This run uses the IHP SG13G2 PDK with a modified .lib file. The gates' delay, capacitance and power values were changed, so the results differ from those of the original IHP SG13G2. The other PDK files (.lef, .gds, wire RC) are unchanged.

File: config.mk
export PLATFORM = ihp-sg13g2
export DESIGN_NAME = cache_refill_arbiter
export DESIGN_NICKNAME = d
export VERILOG_FILES = /design/src/rtl/cache_refill_arbiter.sv
export SDC_FILE = /design/constraint.sdc
export NUM_CORES = 1
export LEC_CHECK = 0
export BUFFER_PORTS_ARGS = -buffer_cell sg13g2_buf_2
export CAP_MARGIN = 20
export CORE_ASPECT_RATIO = 0.9
export CORE_UTILIZATION = 45
export CTS_BUF_LIST = sg13g2_buf_8
export CTS_CLUSTER_DIAMETER = 50
export DETAILED_ROUTE_END_ITERATION = 7
export LIB_FILES = /design/modified/sg13g2_stdcell_typ_1p20V_25C.lib
export PLACE_DENSITY = 0.85
export SLEW_MARGIN = 40
export SYNTH_ARGS = -nofsm -noshare
export SYNTH_HDL_FRONTEND = slang
export SYNTH_SLANG_ARGS = --single-unit
File: constraint.sdc
create_clock -name clk -period 3.5 [get_ports clk]
set_input_delay 0.7 -clock clk [delete_from_list [all_inputs] [get_ports clk]]
set_output_delay 0.7 -clock clk [all_outputs]
set_load 0.03 [all_outputs]
File: src/rtl/cache_refill_arbiter.sv
// -----------------------------------------------------------------------------
// cache_refill_arbiter
//
// Shares one memory read port between the I-cache and D-cache miss paths.
// A round-robin arbiter picks one requester, issues a single line-aligned read
// address, then counts BEATS refill beats and steers them to the winner. The
// final beat is flagged with rlast so the cache FSM can leave its MISS state.
//
// Ports
//   clk, reset              clock; asynchronous active-high reset
//   i_req / i_addr          I-cache miss request (held until i_gnt) and address
//   i_gnt                   one-cycle pulse, I-cache request accepted
//   i_rvalid / i_rlast      refill beat valid / final beat for the I-cache
//   d_req / d_addr          D-cache miss request (held until d_gnt) and address
//   d_gnt                   one-cycle pulse, D-cache request accepted
//   d_rvalid / d_rlast      refill beat valid / final beat for the D-cache
//   rdata                   refill data shared by both caches (= m_rdata)
//   m_arvalid / m_araddr    memory read-address valid / line-aligned address
//   m_arready               memory accepts the address
//   m_rvalid / m_rdata      memory data beat valid / data
//   busy                    high whenever a transfer is in progress
// -----------------------------------------------------------------------------
module cache_refill_arbiter #(
  parameter int ADDR_WIDTH = 64,
  parameter int DATA_WIDTH = 64,
  parameter int BEATS      = 8
) (
  input  logic                  clk,
  input  logic                  reset,
  input  logic                  i_req,
  input  logic [ADDR_WIDTH-1:0] i_addr,
  output logic                  i_gnt,
  output logic                  i_rvalid,
  output logic                  i_rlast,
  input  logic                  d_req,
  input  logic [ADDR_WIDTH-1:0] d_addr,
  output logic                  d_gnt,
  output logic                  d_rvalid,
  output logic                  d_rlast,
  output logic [DATA_WIDTH-1:0] rdata,
  output logic                  m_arvalid,
  output logic [ADDR_WIDTH-1:0] m_araddr,
  input  logic                  m_arready,
  input  logic                  m_rvalid,
  input  logic [DATA_WIDTH-1:0] m_rdata,
  output logic                  busy
);

  // Byte-offset bits within one cache line; these are zeroed in m_araddr.
  localparam int LOFF = $clog2(BEATS * DATA_WIDTH / 8);
  localparam int BW   = $clog2(BEATS);

  typedef enum logic [1:0] {
    S_IDLE,
    S_ADDR,
    S_DATA
  } state_t;

  typedef enum logic {
    OWN_I = 1'b0,
    OWN_D = 1'b1
  } owner_t;

  state_t                state;
  state_t                state_nxt;
  owner_t                owner;
  owner_t                last_owner;
  logic                  gnt_q;
  logic [BW-1:0]         beat;
  logic [ADDR_WIDTH-1:0] addr_q;

  logic                  any_req;
  logic                  pick_d;
  logic [ADDR_WIDTH-1:0] sel_addr;
  logic                  beat_fire;
  logic                  last_beat;

  // Round-robin: a lone request wins; on a tie the side not served last wins.
  assign any_req   = i_req | d_req;
  assign pick_d    = d_req & (~i_req | (last_owner == OWN_I));
  assign sel_addr  = pick_d ? d_addr : i_addr;

  // Memory beats only count while in DATA; stray m_rvalid elsewhere is ignored.
  assign beat_fire = (state == S_DATA) & m_rvalid;
  assign last_beat = beat_fire & (beat == BW'(BEATS - 1));

  // ---------------------------------------------------------------------------
  // Next-state logic
  // ---------------------------------------------------------------------------
  always_comb begin
    // NOTE: defaulting every output of a combinational block before the case
    // guarantees no path leaves it unassigned, so no latch is inferred.
    state_nxt = state;
    case (state)
      S_IDLE:  if (any_req)   state_nxt = S_ADDR;
      S_ADDR:  if (m_arready) state_nxt = S_DATA;
      S_DATA:  if (last_beat) state_nxt = S_IDLE;
      default:                state_nxt = S_IDLE;
    endcase
  end

  // ---------------------------------------------------------------------------
  // State register
  // ---------------------------------------------------------------------------
  // NOTE: clocked state uses non-blocking assignments so every register samples
  // pre-edge values, independent of statement or process ordering.
  always_ff @(posedge clk or posedge reset) begin
    if (reset) state <= S_IDLE;
    else       state <= state_nxt;
  end

  // ---------------------------------------------------------------------------
  // Owner, address latch, grant pulse and beat counter
  // ---------------------------------------------------------------------------
  always_ff @(posedge clk or posedge reset) begin
    if (reset) begin
      owner      <= OWN_I;
      last_owner <= OWN_D;   // so the I-cache wins the first tie
      gnt_q      <= 1'b0;
      beat       <= '0;
      addr_q     <= '0;
    end else begin
      // Grant is high only for the first ADDR cycle, regardless of m_arready.
      gnt_q <= (state == S_IDLE) & any_req;

      if ((state == S_IDLE) && any_req) begin
        owner  <= pick_d ? OWN_D : OWN_I;
        addr_q <= {sel_addr[ADDR_WIDTH-1:LOFF], LOFF'(0)};
      end

      if ((state == S_ADDR) && m_arready) beat <= '0;
      else if (beat_fire)                 beat <= beat + BW'(1);

      if (last_beat) last_owner <= owner;
    end
  end

  // ---------------------------------------------------------------------------
  // Outputs
  // ---------------------------------------------------------------------------
  assign i_gnt     = gnt_q & (owner == OWN_I);
  assign d_gnt     = gnt_q & (owner == OWN_D);
  assign m_arvalid = (state == S_ADDR);
  assign m_araddr  = addr_q;
  assign busy      = (state != S_IDLE);

  // Beat steering is combinational so data reaches the cache with no latency.
  assign i_rvalid  = beat_fire & (owner == OWN_I);
  assign d_rvalid  = beat_fire & (owner == OWN_D);
  assign i_rlast   = last_beat & (owner == OWN_I);
  assign d_rlast   = last_beat & (owner == OWN_D);

  // Pure pass-through; the qualifying rvalid carries all the meaning.
  assign rdata     = m_rdata;

endmodule

File: ihp-sg13g2_excerpts/config.mk
# From ihp-sg13g2/config.mk (excerpt)
# The design's config.mk overrides what is set with ?=.
export DONT_USE_CELLS += \
sg13g2_lgcp_1 \
sg13g2_sighold \
sg13g2_slgcp_1 \
sg13g2_dfrbp_2
export IO_PLACER_V ?= Metal2
export IO_PLACER_H ?= Metal3
export MIN_ROUTING_LAYER    ?= Metal2
export MAX_ROUTING_LAYER    ?= Metal5
File: ihp-sg13g2_excerpts/tech.lef
# From ihp-sg13g2/lef/sg13g2_tech.lef (excerpt)
LAYER Metal2
  TYPE ROUTING ;
  DIRECTION VERTICAL ;
  PITCH 0.48 ;
  WIDTH 0.20 ;
END Metal2
LAYER Metal3
  TYPE ROUTING ;
  DIRECTION HORIZONTAL ;
  PITCH 0.42 ;
  WIDTH 0.20 ;
END Metal3
LAYER Metal4
  TYPE ROUTING ;
  DIRECTION VERTICAL ;
  PITCH 0.48 ;
  WIDTH 0.20 ;
END Metal4
LAYER Metal5
  TYPE ROUTING ;
  DIRECTION HORIZONTAL ;
  PITCH 0.42 ;
  WIDTH 0.20 ;
END Metal5
# From ihp-sg13g2/lef/sg13g2_stdcell.lef (excerpt)
SITE CoreSite
  CLASS CORE ;
  SIZE 0.48 BY 3.78 ;
END CoreSite
File: ihp-sg13g2_excerpts/setRC.tcl
# From ihp-sg13g2/setRC.tcl (excerpt)
# Resistance in kohm and capacitance in pF, per um of wire. Final timing uses extracted values instead.
set_layer_rc -layer Metal2 -resistance 2.53519E-03 -capacitance 1.69121E-04
set_layer_rc -layer Metal3 -resistance 1.54329E-03 -capacitance 1.82832E-04
set_layer_rc -layer Metal4 -resistance 6.31424E-04 -capacitance 1.66454E-04
set_layer_rc -layer Metal5 -resistance 6.84051E-04 -capacitance 8.57431E-05
set_wire_rc -signal -resistance 2.07259E-03 -capacitance 1.73072E-04
set_wire_rc -clock -resistance 2.48603E-03 -capacitance 1.44812E-04
File: ihp-sg13g2_excerpts/modified/cells.lib
/* modified .lib (not the original values) */
/* Excerpt of the modified library that the flow read. It holds, for a selection of cell families,
   the type with the most instances after synthesis of run 1. Some cells of the worst setup path
   after synthesis of run 1 are included. Delay tables are given for some arcs of that path, cut to
   the rows and columns near its slews and loads. Further tables are examples, with their first few
   index points only. Other cells, attributes and tables are omitted. */
/* /design/modified/sg13g2_stdcell_typ_1p20V_25C.lib (modified) */
library (sg13g2_stdcell_typ_1p20V_25C) {
  delay_model : table_lookup;
  capacitive_load_unit (1,pf);
  leakage_power_unit : "1pW";
  time_unit : "1ns";
  voltage_unit : "1V";
  input_threshold_pct_fall : 50;
  input_threshold_pct_rise : 50;
  nom_voltage : 1.2;
  output_threshold_pct_fall : 50;
  output_threshold_pct_rise : 50;
  slew_lower_threshold_pct_fall : 20;
  slew_lower_threshold_pct_rise : 20;
  slew_upper_threshold_pct_fall : 80;
  slew_upper_threshold_pct_rise : 80;
  power_lut_template (POWER_7x7ds1) {
    variable_1 : input_transition_time;
    variable_2 : total_output_net_capacitance;
  }
  lu_table_template (TIMING_DELAY_7x7ds1) {
    variable_1 : input_net_transition;
    variable_2 : total_output_net_capacitance;
  }
  power_lut_template (passive_POWER_7x1ds1) {
    variable_1 : input_transition_time;
  }
  cell (sg13g2_a221oi_1) {
    area : 14.5152;
    cell_leakage_power : 255.727;
    pin (Y) {
      direction : "output";
      function : "!((A1*A2)+(B1*B2)+C1)";
      timing () {
        related_pin : "A1";
        timing_sense : negative_unate;
        timing_type : combinational;
        cell_rise (TIMING_DELAY_7x7ds1) {
          index_1 ("0.0186, 0.0966, 0.174");
          index_2 ("0.001, 0.0234, 0.039");
          values ( \
            "0.195426, 0.562451, 0.814205", \
            "0.247301, 0.618174, 0.870555", \
            "0.283304, 0.660178, 0.913095" \
          );
        }
      }
      internal_power () {
        related_pin : "C1";
        rise_power (POWER_7x7ds1) {
          index_1 ("0.0186, 0.0966, 0.174");
          index_2 ("0.001, 0.0234");
          values ( \
            "0.0034526, 0.00374208", \
            "0.00331986, 0.00352068", \
            "0.00344456, 0.00352527" \
          );
        }
      }
    }
    pin (A1) {
      direction : "input";
      capacitance : 0.00287755;
      rise_capacitance : 0.00285301;
      fall_capacitance : 0.00290209;
    }
    pin (A2) {
      direction : "input";
      capacitance : 0.0029124;
      rise_capacitance : 0.00295924;
      fall_capacitance : 0.00286556;
    }
    pin (B1) {
      direction : "input";
      capacitance : 0.00283679;
      rise_capacitance : 0.00282872;
      fall_capacitance : 0.00284486;
    }
    pin (B2) {
      direction : "input";
      capacitance : 0.00292997;
      rise_capacitance : 0.00299269;
      fall_capacitance : 0.00286726;
    }
    pin (C1) {
      direction : "input";
      capacitance : 0.00277022;
      rise_capacitance : 0.00284537;
      fall_capacitance : 0.00269508;
    }
  }
  cell (sg13g2_and2_1) {
    area : 9.072;
    cell_leakage_power : 133.482;
    pin (X) {
      direction : "output";
      function : "(A*B)";
      timing () {
        related_pin : "B";
        timing_sense : positive_unate;
        timing_type : combinational;
        cell_rise (TIMING_DELAY_7x7ds1) {
          index_1 ("0.0966, 0.174, 0.3294");
          index_2 ("0.0234, 0.039");
          values ( \
            "0.26912, 0.337644", \
            "0.304093, 0.372707", \
            "0.35579, 0.424282" \
          );
        }
      }
      internal_power () {
        related_pin : "B";
        rise_power (POWER_7x7ds1) {
          index_1 ("0.0186, 0.0966");
          index_2 ("0.001, 0.0234, 0.039");
          values ( \
            "0.00460884, 0.00484622, 0.00484761", \
            "0.00446344, 0.00467593, 0.00473275" \
          );
        }
      }
    }
    pin (A) {
      direction : "input";
      capacitance : 0.00358501;
      rise_capacitance : 0.00358756;
      fall_capacitance : 0.00358244;
    }
    pin (B) {
      direction : "input";
      capacitance : 0.00357593;
      rise_capacitance : 0.00365119;
      fall_capacitance : 0.00350066;
    }
  }
  cell (sg13g2_buf_1) {
    area : 7.2576;
    cell_leakage_power : 173.198;
    pin (X) {
      direction : "output";
      function : "A";
      timing () {
        related_pin : "A";
        timing_sense : positive_unate;
        timing_type : combinational;
        cell_rise (TIMING_DELAY_7x7ds1) {
          index_1 ("0.0186, 0.0966, 0.174");
          index_2 ("0.001, 0.0234, 0.039");
          values ( \
            "0.0710723, 0.1649, 0.227214", \
            "0.118653, 0.213396, 0.275811", \
            "0.148417, 0.244214, 0.30651" \
          );
        }
      }
    }
    pin (A) {
      direction : "input";
      capacitance : 0.00226339;
      rise_capacitance : 0.00229273;
      fall_capacitance : 0.00223405;
    }
  }
  cell (sg13g2_dfrbpq_1) {
    area : 48.9888;
    cell_leakage_power : 786.195;
    pin (Q) {
      direction : "output";
      function : "IQ";
      timing () {
        related_pin : "CLK";
        timing_sense : non_unate;
        timing_type : rising_edge;
        cell_rise (TIMING_DELAY_7x7ds1) {
          index_1 ("0.0186, 0.0966, 0.174");
          index_2 ("0.001, 0.0234");
          values ( \
            "0.173506, 0.245927", \
            "0.21521, 0.288269", \
            "0.243703, 0.316628" \
          );
        }
      }
    }
    pin (CLK) {
      direction : "input";
      capacitance : 0.00365598;
      rise_capacitance : 0.00391954;
      fall_capacitance : 0.00334848;
      internal_power () {
        rise_power (passive_POWER_7x1ds1) {
          index_1 ("0.0186, 0.0966, 0.174");
          values ( \
            "0.0113782, 0.0109803, 0.0110075" \
          );
        }
      }
    }
    pin (D) {
      direction : "input";
      capacitance : 0.0018739;
      rise_capacitance : 0.00186058;
      fall_capacitance : 0.00188723;
    }
    pin (RESET_B) {
      direction : "input";
      capacitance : 0.00671439;
      rise_capacitance : 0.0067275;
      fall_capacitance : 0.00670346;
    }
    ff (IQ,IQN) {
      clear : "RESET_B'";
      clocked_on : "CLK";
      next_state : "D";
    }
  }
  cell (sg13g2_inv_1) {
    area : 5.4432;
    cell_leakage_power : 54.1828;
    pin (Y) {
      direction : "output";
      function : "!(A)";
      timing () {
        related_pin : "A";
        timing_sense : negative_unate;
        timing_type : combinational;
        cell_rise (TIMING_DELAY_7x7ds1) {
          index_1 ("0.0186, 0.0966, 0.174");
          index_2 ("0.001, 0.0234");
          values ( \
            "0.0275567, 0.113762", \
            "0.0533768, 0.170688", \
            "0.0662755, 0.21578" \
          );
        }
      }
    }
    pin (A) {
      direction : "input";
      capacitance : 0.00358431;
      rise_capacitance : 0.003649;
      fall_capacitance : 0.00351964;
    }
  }
  cell (sg13g2_mux2_1) {
    area : 18.144;
    cell_leakage_power : 391.679;
    pin (X) {
      direction : "output";
      function : "(!S*A0)+(S*A1)";
      timing () {
        related_pin : "A0";
        timing_sense : positive_unate;
        timing_type : combinational;
        cell_rise (TIMING_DELAY_7x7ds1) {
          index_1 ("0.0186, 0.0966, 0.174");
          index_2 ("0.001, 0.0234");
          values ( \
            "0.0738744, 0.139909", \
            "0.107082, 0.173428", \
            "0.12968, 0.196861" \
          );
        }
      }
    }
    pin (A0) {
      direction : "input";
      capacitance : 0.00378155;
      rise_capacitance : 0.00383929;
      fall_capacitance : 0.00372379;
    }
    pin (A1) {
      direction : "input";
      capacitance : 0.00392307;
      rise_capacitance : 0.00398058;
      fall_capacitance : 0.00386556;
    }
    pin (S) {
      direction : "input";
      capacitance : 0.00686842;
      rise_capacitance : 0.00693136;
      fall_capacitance : 0.00680548;
    }
  }
  cell (sg13g2_nand2_1) {
    area : 7.2576;
    cell_leakage_power : 72.3086;
    pin (Y) {
      direction : "output";
      function : "!(A*B)";
    }
    pin (A) {
      direction : "input";
      capacitance : 0.0032611;
      rise_capacitance : 0.00330823;
      fall_capacitance : 0.00321397;
    }
    pin (B) {
      direction : "input";
      capacitance : 0.00336528;
      rise_capacitance : 0.00349851;
      fall_capacitance : 0.00323203;
    }
  }
  cell (sg13g2_nand3_1) {
    area : 9.072;
    pin (Y) {
      direction : "output";
      function : "!(A*B*C)";
      timing () {
        related_pin : "C";
        timing_sense : negative_unate;
        timing_type : combinational;
        cell_fall (TIMING_DELAY_7x7ds1) {
          index_1 ("0.0186, 0.0966");
          index_2 ("0.001, 0.0234");
          values ( \
            "0.101729, 0.342673", \
            "0.147549, 0.398298" \
          );
        }
      }
    }
    pin (A) {
      direction : "input";
      capacitance : 0.00325414;
      rise_capacitance : 0.00329479;
      fall_capacitance : 0.00321349;
    }
    pin (B) {
      direction : "input";
      capacitance : 0.00340072;
      rise_capacitance : 0.00351985;
      fall_capacitance : 0.0032816;
    }
    pin (C) {
      direction : "input";
      capacitance : 0.00336646;
      rise_capacitance : 0.00350328;
      fall_capacitance : 0.00322964;
    }
  }
  cell (sg13g2_nor2b_1) {
    area : 9.072;
    cell_leakage_power : 209.715;
    pin (Y) {
      direction : "output";
      function : "!(A+!B_N)";
    }
    pin (A) {
      direction : "input";
      capacitance : 0.00368358;
      rise_capacitance : 0.0037767;
      fall_capacitance : 0.00359047;
    }
    pin (B_N) {
      direction : "input";
      capacitance : 0.00285507;
      rise_capacitance : 0.00289312;
      fall_capacitance : 0.00281703;
    }
  }
  cell (sg13g2_nor3_2) {
    area : 16.3296;
    pin (Y) {
      direction : "output";
      function : "!(A+B+C)";
      timing () {
        related_pin : "C";
        timing_sense : negative_unate;
        timing_type : combinational;
        cell_rise (TIMING_DELAY_7x7ds1) {
          index_1 ("0.174, 0.3294, 0.6408");
          index_2 ("0.001, 0.0468");
          values ( \
            "0.0871427, 0.325986", \
            "0.107524, 0.38772", \
            "0.136976, 0.488704" \
          );
        }
      }
    }
    pin (A) {
      direction : "input";
      capacitance : 0.00725721;
      rise_capacitance : 0.00717433;
      fall_capacitance : 0.00734009;
    }
    pin (B) {
      direction : "input";
      capacitance : 0.00724727;
      rise_capacitance : 0.00724519;
      fall_capacitance : 0.00724933;
    }
    pin (C) {
      direction : "input";
      capacitance : 0.00702053;
      rise_capacitance : 0.00723637;
      fall_capacitance : 0.00680468;
    }
  }
  cell (sg13g2_o21ai_1) {
    area : 9.072;
    cell_leakage_power : 131.706;
    pin (Y) {
      direction : "output";
      function : "!((A1+A2)*B1)";
      timing () {
        related_pin : "A1";
        timing_sense : negative_unate;
        timing_type : combinational;
        cell_rise (TIMING_DELAY_7x7ds1) {
          index_1 ("0.0186, 0.0966");
          index_2 ("0.001, 0.0234");
          values ( \
            "0.100931, 0.337677", \
            "0.143976, 0.386608" \
          );
        }
      }
    }
    pin (A1) {
      direction : "input";
      capacitance : 0.00374242;
      rise_capacitance : 0.00384524;
      fall_capacitance : 0.0036396;
    }
    pin (A2) {
      direction : "input";
      capacitance : 0.00370807;
      rise_capacitance : 0.00391557;
      fall_capacitance : 0.00350056;
    }
    pin (B1) {
      direction : "input";
      capacitance : 0.00356269;
      rise_capacitance : 0.00366258;
      fall_capacitance : 0.0034628;
    }
  }
  cell (sg13g2_or2_1) {
    area : 9.072;
    cell_leakage_power : 145.917;
    pin (X) {
      direction : "output";
      function : "(A+B)";
      timing () {
        related_pin : "A";
        timing_sense : positive_unate;
        timing_type : combinational;
        cell_rise (TIMING_DELAY_7x7ds1) {
          index_1 ("0.0186, 0.0966");
          index_2 ("0.001, 0.0234, 0.039");
          values ( \
            "0.0946961, 0.205533, 0.2785", \
            "0.157131, 0.268847, 0.341904" \
          );
        }
      }
    }
    pin (A) {
      direction : "input";
      capacitance : 0.00293781;
      rise_capacitance : 0.00292657;
      fall_capacitance : 0.00294905;
    }
    pin (B) {
      direction : "input";
      capacitance : 0.00273357;
      rise_capacitance : 0.00279526;
      fall_capacitance : 0.00267187;
    }
  }
  cell (sg13g2_tielo) {
    area : 7.2576;
    cell_leakage_power : 96.0277;
    pin (L_LO) {
      direction : "output";
      function : "0";
    }
  }
}
Results with the modified .lib:
# Cells and area after synthesis of run 1, for the excerpt's cell types
# synth_cell_usage
lib_cell	n	total_area_um2
buf_1	76	551.6
dfrbpq_1	66	3233.3
inv_1	64	348.4
and2_1	62	562.5
a221oi_1	61	885.4
o21ai_1	60	544.3
nand2_1	5	36.3
nand3_1	3	27.2
nor2b_1	3	27.2
mux2_1	1	18.1
nor3_2	1	16.3
or2_1	1	9.1
tielo	1	7.3
other types (15)	121	1387.6
all cells	525	7654.6

# Worst setup path after synthesis of run 1, arc by arc
# Ideal clock, no wire load.
# synth_path_start
path_type	input to output
port_arrival_ns	0.7000
# synth_arcs
lib_cell	arc	edge_in_out	input_slew_ns	fanout	output_load_pF	arc_delay_ns	t_out_ns
nand3_1	C->Y	rise->fall	0.0000	2	0.0104	0.1908	0.8908
nor3_2	C->Y	fall->rise	0.2045	5	0.0210	0.1990	1.0898
and2_1	B->X	rise->rise	0.1936	1	0.0300	0.3396	1.4294
# synth_path_end
arrival_time_ns	1.4294
required_time_ns	2.8000
path_slack_ns	1.3706

Results with the modified .lib:
==> results of run 1 <==
==> cells by family (layout without fill, tap and decap cells) <==
logic type             count (synthesis)  count (layout)  share of synthesized area
buffers and inverters                191             370                      0.201
AO/OA/AOI/OAI                        179             179                      0.269
AND/OR/NAND/NOR                       87              87                      0.105
flip-flops                            66              66                      0.422
other                                  1               6                   0.000948
multiplexers                           1               1                    0.00237
==> worst max-delay path by stage <==
stage / endpoint / start / slack, ps
2_1_floorplan: beat[0] / reset / 530
3_3_place_gp: m_araddr[21] / d_req / 1040
3_5_place_dp: m_araddr[22] / d_req / 1000
4_1_cts: i_rlast / m_rvalid / 1070
5_1_grt: i_rlast / m_rvalid / 950
6_report: d_rlast / m_rvalid / 1050
==> registers in the layout, summed over array words and instances, names as in the netlist <==
register    flops
m_araddr       58
beat            3
state           2
gnt_q           1
last_owner      1
owner           1
==> report_power, final <==
group / internal, mW / switching, mW / total (mW)
Clock: 0.312 / 0.257 / 0.570
Combinational: 0.396 / 0.853 / 1.25
Sequential: 1.54 / 0.149 / 1.69
Total: 2.25 / 1.26 / 3.51
==> per-stage QoR <==
stage,power (mW),instances,hold WS (ps),utilization
detailed placement,2.94,678,383,0.536
global route,3.68,709,405,0.564
floorplan,2.56,530,348,-
CTS,3.52,709,396,0.564
finish,3.51,709,395,0.564
global placement,2.89,678,374,0.536
==> cells in the final DEF, fill, tap and decap left out <==
cell type and count:
inv_2 2, tielo 6, a221oi_1 61, nand2_1 5
dfrbpq_1 66, buf_8 17, or2_1 1, buf_4 2
mux2_1 1, nor3_1 2, nand3_1 3, nand2b_2 1
nor2_2 1, and2_1 62, a22oi_1 58, nor3_2 1
nand4_1 1, buf_1 80, nor2b_2 1, nand2b_1 3
nor2b_1 3, buf_2 190, inv_1 78, inv_4 1
nand3b_1 1, nor2_1 2, o21ai_1 60
==> final cells by class <==
type	count	area, sq um	share of cell area
flip-flops and latches	66	3230	0.346
clock inverters	14	76.2	0.00816
repair buffers	272	2330	0.250
multi-input cells	267	2880	0.308
tie cells	6	43.5	0.00466
clock buffers	17	401	0.0429
inverters	67	374	0.0400
==> layer usage <==
| metal | routed length (um) | global-route usage | vias up | part of all wire |
|---|---|---|---|---|
| Metal1 | - | - | 2181 | - |
| Metal2 | 10300 | 0.241 | 2104 | 0.50 |
| Metal3 | 9320 | 0.154 | 224 | 0.45 |
| Metal4 | 1030 | 0.00462 | 0 | 0.050 |
| Metal5 | 0 | 0 | - | 0 |
==> results.json, run 1 <==
{
  "synth_common_cells": "buf_1 (76), dfrbpq_1 (66), inv_1 (64)",
  "crit_path_start_kind": "primary input",
  "whs_endpoint": "last_owner",
  "critPathMaxFanout": 5,
  "yosysMostFrequentCell": "buf_1",
  "clk-insertion-delay-late_ps": 340,
  "hold_path.class": "register to register",
  "grt_max_degree": 17,
  "cts_tree": "done",
  "cts_root_buf": "buf_8",
  "antenna_found_initial": 0,
  "worstReg2RegStart": "state[0]",
  "drt_iter0_markers": 301,
  "min_period_over_period": 0.699,
  "path_class": "primary input to output pin",
  "synth_top_area_frac": 0.422,
  "syn_area_sq_um": 7660,
  "io_buffers": 187,
  "wirelength_um": 20600,
  "cp_cell_sequence": "buf_2 > nand3_1 > nor3_2 > and2_1 > buf_2",
  "drive_above_1_share": 0.305,
  "grt_pass1_wl_um": 30800,
  "cts_buffers": 17,
  "rr_worst_depth": 5,
  "max_freq_mhz": 409,
  "postCtsHoldBufs": 0,
  "crit_cells": 5,
  "io_pins": 334,
  "nNetsFinal": 895,
  "power.density_nw_per_um2": 375,
  "reg2reg_to": "m_araddr[30]",
  "path_clk_slew_ps": 40,
  "start_util": 0.463,
  "critical_path.endpoint_type": "output pin",
  "required_ps": 2800,
  "peakVddDrop_v": 0.00291,
  "cts.htree.levels": 4,
  "cts.sinks": 66,
  "cts_buffer_depth": 2,
  "max_slew_margin": 0.821,
  "violations": "fanout limit",
  "route.detailed.drc": 0,
  "synthFlopType": "dfrbpq_1",
  "fin_crit_ps": 2450,
  "setup_tns_ps": 0,
  "rsz0062_at_grt": "false",
  "finClkSkew_ps": 7.63,
  "grt_pass1_vias": 4508,
  "cts-resized-gates": 0,
  "yosysTopAreaCell": "dfrbpq_1",
  "slew_viol_final": 0,
  "synth-seq-area-share": 0.422,
  "die_x_um": 172,
  "wire_per_inst_um": 29.1,
  "hpwl_um": 16600,
  "fill_cells": 929,
  "maxCapViolations": 0,
  "placementRows": 32,
  "drv_fanout": 1,
  "post-cts-setup-buffers": 0,
  "setup_ws_ps": 1050,
  "die_h_um": 159,
  "hold_viol_final": 0,
  "crit_arrival_ps": 1750,
  "path_delay_family": "simple AND/OR/NAND/NOR gates",
  "overflow": 0,
  "synth_area_leaders": "dfrbpq_1 (42%), a221oi_1 (12%), a22oi_1 (8.2%)",
  "synth-seq-cells": 66,
  "setup_viol": 0,
  "design_area_sq_um": 9340,
  "power_leakage_nw": 821,
  "hold_depth": 1,
  "critPathSlowestCell": "nand3_1",
  "holdCritStartpoint": "last_owner",
  "postSynthAreaPerCell_sq_um": 14.6,
  "postSynthCellCount": 525,
  "yosysWarnings": 1,
  "max_stage_delay_ps": 260,
  "path_buf_inv": 2,
  "status": "finished, violations left",
  "worst_slew_pin_slew_ps": 450,
  "synth_cell_types": 28,
  "pre_cts_ws_ps": 1000,
  "ant_nets": 0,
  "area_delta_synth_final_pct": 22.0,
  "vias_per_cell": 6.36,
  "cpMostUsedCell": "buf_2",
  "dr.pass1.iters": 5,
  "antenna_cells": 0,
  "tap_cells": 0,
  "core_sq_um": 16500,
  "reg2reg_slack_ps": 1580,
  "post_dp_cell_area_sq_um": 8860,
  "gp_congestion": 0.582,
  "dieArea_sq_um": 27400,
  "grt_usage": 0.0981,
  "vias": 4509
}
No activity file was read; power rests on OpenSTA's default activity.
==> run 2, diff against run 1 <==
==> constraint.sdc (replaced) <==
create_clock -name clk -period 2.4 [get_ports clk]
set_input_delay 0.48 -clock clk [delete_from_list [all_inputs] [get_ports clk]]
set_output_delay 0.48 -clock clk [all_outputs]
set_load 0.03 [all_outputs]
Results with the modified .lib:
==> results.json, run 2 (synthesis gave the netlist of run 1 again) <==
{
  "status": "finished, violations left",
  "grt_pass1_vias": 4594,
  "cts-resized-gates": 0,
  "cts.sinks": 66,
  "violations": "fanout limit",
  "max_slew_margin": 0.842,
  "antenna_found_initial": 0,
  "setup_tns_ps": 0,
  "tap_cells": 0,
  "cts_root_buf": "buf_8",
  "crit_path_start_kind": "register",
  "drt_iter0_markers": 325,
  "cts.htree.levels": 4,
  "fin_crit_ps": 2120,
  "maxCapViolations": 0,
  "dr_wl_metal3_um": 9430,
  "hpwl_um": 17100,
  "critPathMaxFanout": 8,
  "core_sq_um": 16500,
  "final_common_cell": "buf_2",
  "hold_viol_final": 0,
  "io_pins": 334,
  "peakVddDrop_v": 0.00621,
  "min_period_over_period": 0.881,
  "grt_pass1_wl_um": 31600,
  "ant_nets": 0,
  "critical_path.endpoint_type": "output pin",
  "wire_per_inst_um": 29.3,
  "vias": 4567,
  "fill_cells": 909,
  "antenna_cells": 0,
  "grt_max_degree": 17,
  "grt_usage": 0.100,
  "drive_above_1_share": 0.329,
  "wirelength_um": 21100,
  "slew_viol_final": 0,
  "critPathSlowestCell": "nand2b_2",
  "cp_cell_sequence": "nand2b_2 > nor3_2 > and2_1 > buf_2",
  "clk-insertion-delay-late_ps": 340,
  "path_buf_inv": 1,
  "start_util": 0.463,
  "cts_tree": "done",
  "vias_per_cell": 6.33,
  "required_ps": 1920,
  "dieArea_sq_um": 27400,
  "worst_slew_pin_slew_ps": 397,
  "mostFrequentLayoutCells": "buf_2 (204), inv_1 (77), buf_1 (72)",
  "crit_arrival_ps": 1640,
  "gp_congestion": 0.567,
  "wl_metal4_um": 1130,
  "area_delta_synth_final_pct": 24.2,
  "power_leakage_nw": 806,
  "die_h_um": 159,
  "hold_path.class": "register to register",
  "setup_ws_ps": 285,
  "path_delay_family": "simple AND/OR/NAND/NOR gates",
  "postCtsHoldBufs": 0,
  "drv_fanout": 1,
  "power.density_nw_per_um2": 540,
  "rsz0062_at_grt": "false",
  "largest_reg_flops": 58,
  "route.detailed.drc": 0,
  "max_stage_delay_ps": 350,
  "path_clk_slew_ps": 50,
  "finClkSkew_ps": 7.04,
  "post-cts-setup-buffers": 0,
  "max_freq_mhz": 473,
  "cts_buffers": 17,
  "nNetsFinal": 907,
  "io_buffers": 187,
  "overflow": 0,
  "placementRows": 32,
  "die_x_um": 172,
  "dr.pass1.iters": 5,
  "setup_viol": 0,
  "cts_buffer_depth": 2,
  "metal2_length_um": 10600,
  "pre_cts_ws_ps": 295,
  "path_class": "register to output pin"
}
## run 2: path summary, 6_finish.rpt
check                      startpoint            to  slack, ps  cells after the start
max                          state[0]       d_rlast        280                      4
min in group asynchronous       reset  m_araddr[39]        520                      2
max in group asynchronous       reset  m_araddr[27]       1150                      4
min reg2reg                last_owner    last_owner        390                      1
min                        last_owner    last_owner        390                      1
max reg2reg                  state[1]  m_araddr[11]        590                      7
## run 2: worst reg2reg max path, stage delays in order (launching register included)
cell      delay (ps)
dfrbpq_1         300
nor2_2           170
inv_4             90
buf_1            220
buf_1            180
buf_1            210
a221oi_1         260
a22oi_1          200
## run 2: power breakdown
part / internal (mW) / switching (mW) / total (mW)
clock: 0.455 / 0.371 / 0.827
combinational: 0.592 / 1.25 / 1.84
sequential: 2.24 / 0.220 / 2.46
## run 2: cell type report
class                           count  area (sq um)  share of cell area
Tie cell                            6          43.5             0.00458
Inverter                           67           376              0.0395
Multi-Input combinational cell    267          2880               0.303
Sequential cell                    66          3230               0.340
Clock buffer                       17           401              0.0422
Timing Repair Buffer              284          2500               0.263
Clock inverter                     14          76.2             0.00802
## run 2: per-layer routing
metal,up-vias,share of wire,global-route usage
Metal5,-,0,0
Metal4,0,0.053,0.00638
Metal1,2213,-,-
Metal2,2115,0.50,0.244
Metal3,239,0.45,0.158
## run 2: through the flow
stage,total power [mW],std cells,hold WS (ps),utilization,cell area [sq um]
global route,5.40,721,407,0.575,9510
global placement,4.24,690,377,0.546,9030
detailed placement,4.32,690,374,0.546,9030
finish,5.13,721,394,0.575,9510
floorplan,3.73,530,348,-,7690
CTS,5.15,721,394,0.575,9510
==> run 3, diff against run 2 <==
--- a/config.mk
+++ b/config.mk
@@ -5,15 +5,16 @@
 export SDC_FILE = /design/constraint.sdc
 export NUM_CORES = 1
 export LEC_CHECK = 0
-export BUFFER_PORTS_ARGS = -buffer_cell sg13g2_buf_2
 export CAP_MARGIN = 20
 export CORE_ASPECT_RATIO = 0.9
-export CORE_UTILIZATION = 45
+export CORE_UTILIZATION = 60
 export CTS_BUF_LIST = sg13g2_buf_8
 export CTS_CLUSTER_DIAMETER = 50
 export DETAILED_ROUTE_END_ITERATION = 7
+export DONT_BUFFER_PORTS = 1
 export LIB_FILES = /design/modified/sg13g2_stdcell_typ_1p20V_25C.lib
-export PLACE_DENSITY = 0.85
+export PLACE_DENSITY = 0.79
+export SETUP_SLACK_MARGIN = 0.2
 export SLEW_MARGIN = 40
 export SYNTH_ARGS = -nofsm -noshare
 export SYNTH_HDL_FRONTEND = slang
Results with the modified .lib:
==> results.json, run 3 (synthesis gave the netlist of run 1 again) <==
{
  "status": "finished, violations left",
  "violations": "fanout limit",
  "antenna_found_initial": 0,
  "power_leakage_nw": 510,
  "path_class": "register to output pin",
  "peakVddDrop_v": 0.0121,
  "cts_root_buf": "buf_8",
  "cts.htree.levels": 4,
  "tap_cells": 0,
  "max_slew_margin": 0.811,
  "grt_usage": 0.109,
  "fin_crit_ps": 2090,
  "gp_congestion": 0.577,
  "cts_tree": "done",
  "nNetsFinal": 707,
  "clk-insertion-delay-late_ps": 340,
  "vias": 3744,
  "reg2reg_to": "m_araddr[37]",
  "hpwl_um": 14500,
  "path_clk_slew_ps": 50,
  "worst_slew_pin_slew_ps": 474,
  "ant_nets": 0,
  "slew_viol_final": 0,
  "die_x_um": 154,
  "pre_cts_ws_ps": 523,
  "post-cts-setup-buffers": 0,
  "whs_endpoint": "m_araddr[20]",
  "hold_depth": 2,
  "setup_ws_ps": 310,
  "min_period_over_period": 0.871,
  "mostFrequentLayoutCells": "inv_1 (77), buf_1 (73), dfrbpq_1 (66)",
  "hold_path.class": "primary input to register",
  "drive_above_1_share": 0.0691,
  "postCtsHoldBufs": 0,
  "rsz0062_at_grt": "false",
  "placementRows": 27,
  "whs_ps": 325,
  "core_sq_um": 12100,
  "grt_max_degree": 62,
  "finClkSkew_ps": 4.29,
  "reg2reg_slack_ps": 690,
  "setup_viol": 0,
  "overflow": 0,
  "worstReg2RegStart": "last_owner",
  "crit_arrival_ps": 1610,
  "crit_path_start_kind": "register",
  "largest_reg_flops": 58,
  "setup_tns_ps": 0,
  "cts-resized-gates": 0,
  "dr.pass1.iters": 4,
  "area_delta_synth_final_pct": 0.213,
  "grt_pass1_vias": 3711,
  "io_buffers": 0,
  "holdCritStartpoint": "i_addr[20]",
  "hold_viol_final": 0,
  "io_pins": 334,
  "die_h_um": 142,
  "grt_pass1_wl_um": 26500,
  "drv_fanout": 1,
  "drt_iter0_markers": 351,
  "dieArea_sq_um": 21900,
  "critPathMaxFanout": 8,
  "startpoint": "state[0]",
  "cts_buffers": 17,
  "route.detailed.drc": 0,
  "start_util": 0.633,
  "max_freq_mhz": 478,
  "required_ps": 1920,
  "antenna_cells": 0,
  "maxCapViolations": 0,
  "rr_worst_depth": 5,
  "critical_path.endpoint_type": "output pin",
  "cts_buffer_depth": 2,
  "wirelength_um": 17900,
  "vias_per_cell": 7.19,
  "cts.sinks": 66,
  "power.density_nw_per_um2": 618,
  "wire_per_inst_um": 34.4,
  "final_common_cell": "inv_1"
}
-- run 3: changes by cell type in the layout (fill, tap and decap cells not counted) --
cell / previous run / this run
buf_2: 204 / 8
buf_4: 7 / 1
buf_1: 72 / 73
buf_8: 18 / 19
-- run 3: cell type report --
cell class | count | area, sq um
fill | 619 | 4430
clock buffer | 17 | 401
sequential | 66 | 3230
tie | 6 | 43.5
clock inverter | 14 | 76.2
multi-input combinational | 267 | 2880
inverter | 67 | 376
timing repair buffer | 84 | 664
-- run 3: critical path, cell delays in order (launching register included) --
cell	delay [ps]
dfrbpq_1	280
nand2b_2	360
nor3_2	260
and2_1	370
-- run 3: power by group --
part	internal, mW	total, mW	switching (mW)
Sequential	2.25	2.97	0.721
Clock	0.455	0.821	0.366
Combinational	0.327	0.950	0.623
-- run 3: per-stage QoR --
step / cells / util / instance area (sq um) / power [mW]
global route: 521 / 0.634 / 7670 / 4.98
floorplan: 530 / - / 7690 / 3.73
CTS: 521 / 0.634 / 7670 / 4.76
global placement: 490 / 0.595 / 7200 / 3.88
detailed placement: 490 / 0.595 / 7200 / 3.94
finish: 521 / 0.634 / 7670 / 4.74
-- run 3: how the worst max path moves through the flow --
stage | end | slack (ps) | depth (start not counted)
2_1_floorplan | beat[0] | 640 | 1
3_3_place_gp | m_araddr[60] | 570 | 5
3_5_place_dp | m_araddr[8] | 520 | 5
4_1_cts | i_rlast | 290 | 3
5_1_grt | i_rlast | 210 | 3
6_report | i_rlast | 310 | 3
-- run 3: layer usage --
metal / up-vias / track usage / routed length [um]
Metal3: 213 / 0.174 / 8010
Metal1: 1807 / - / -
Metal5: - / 0 / 69
Metal2: 1718 / 0.267 / 8920
Metal4: 6 / 0.00727 / 920
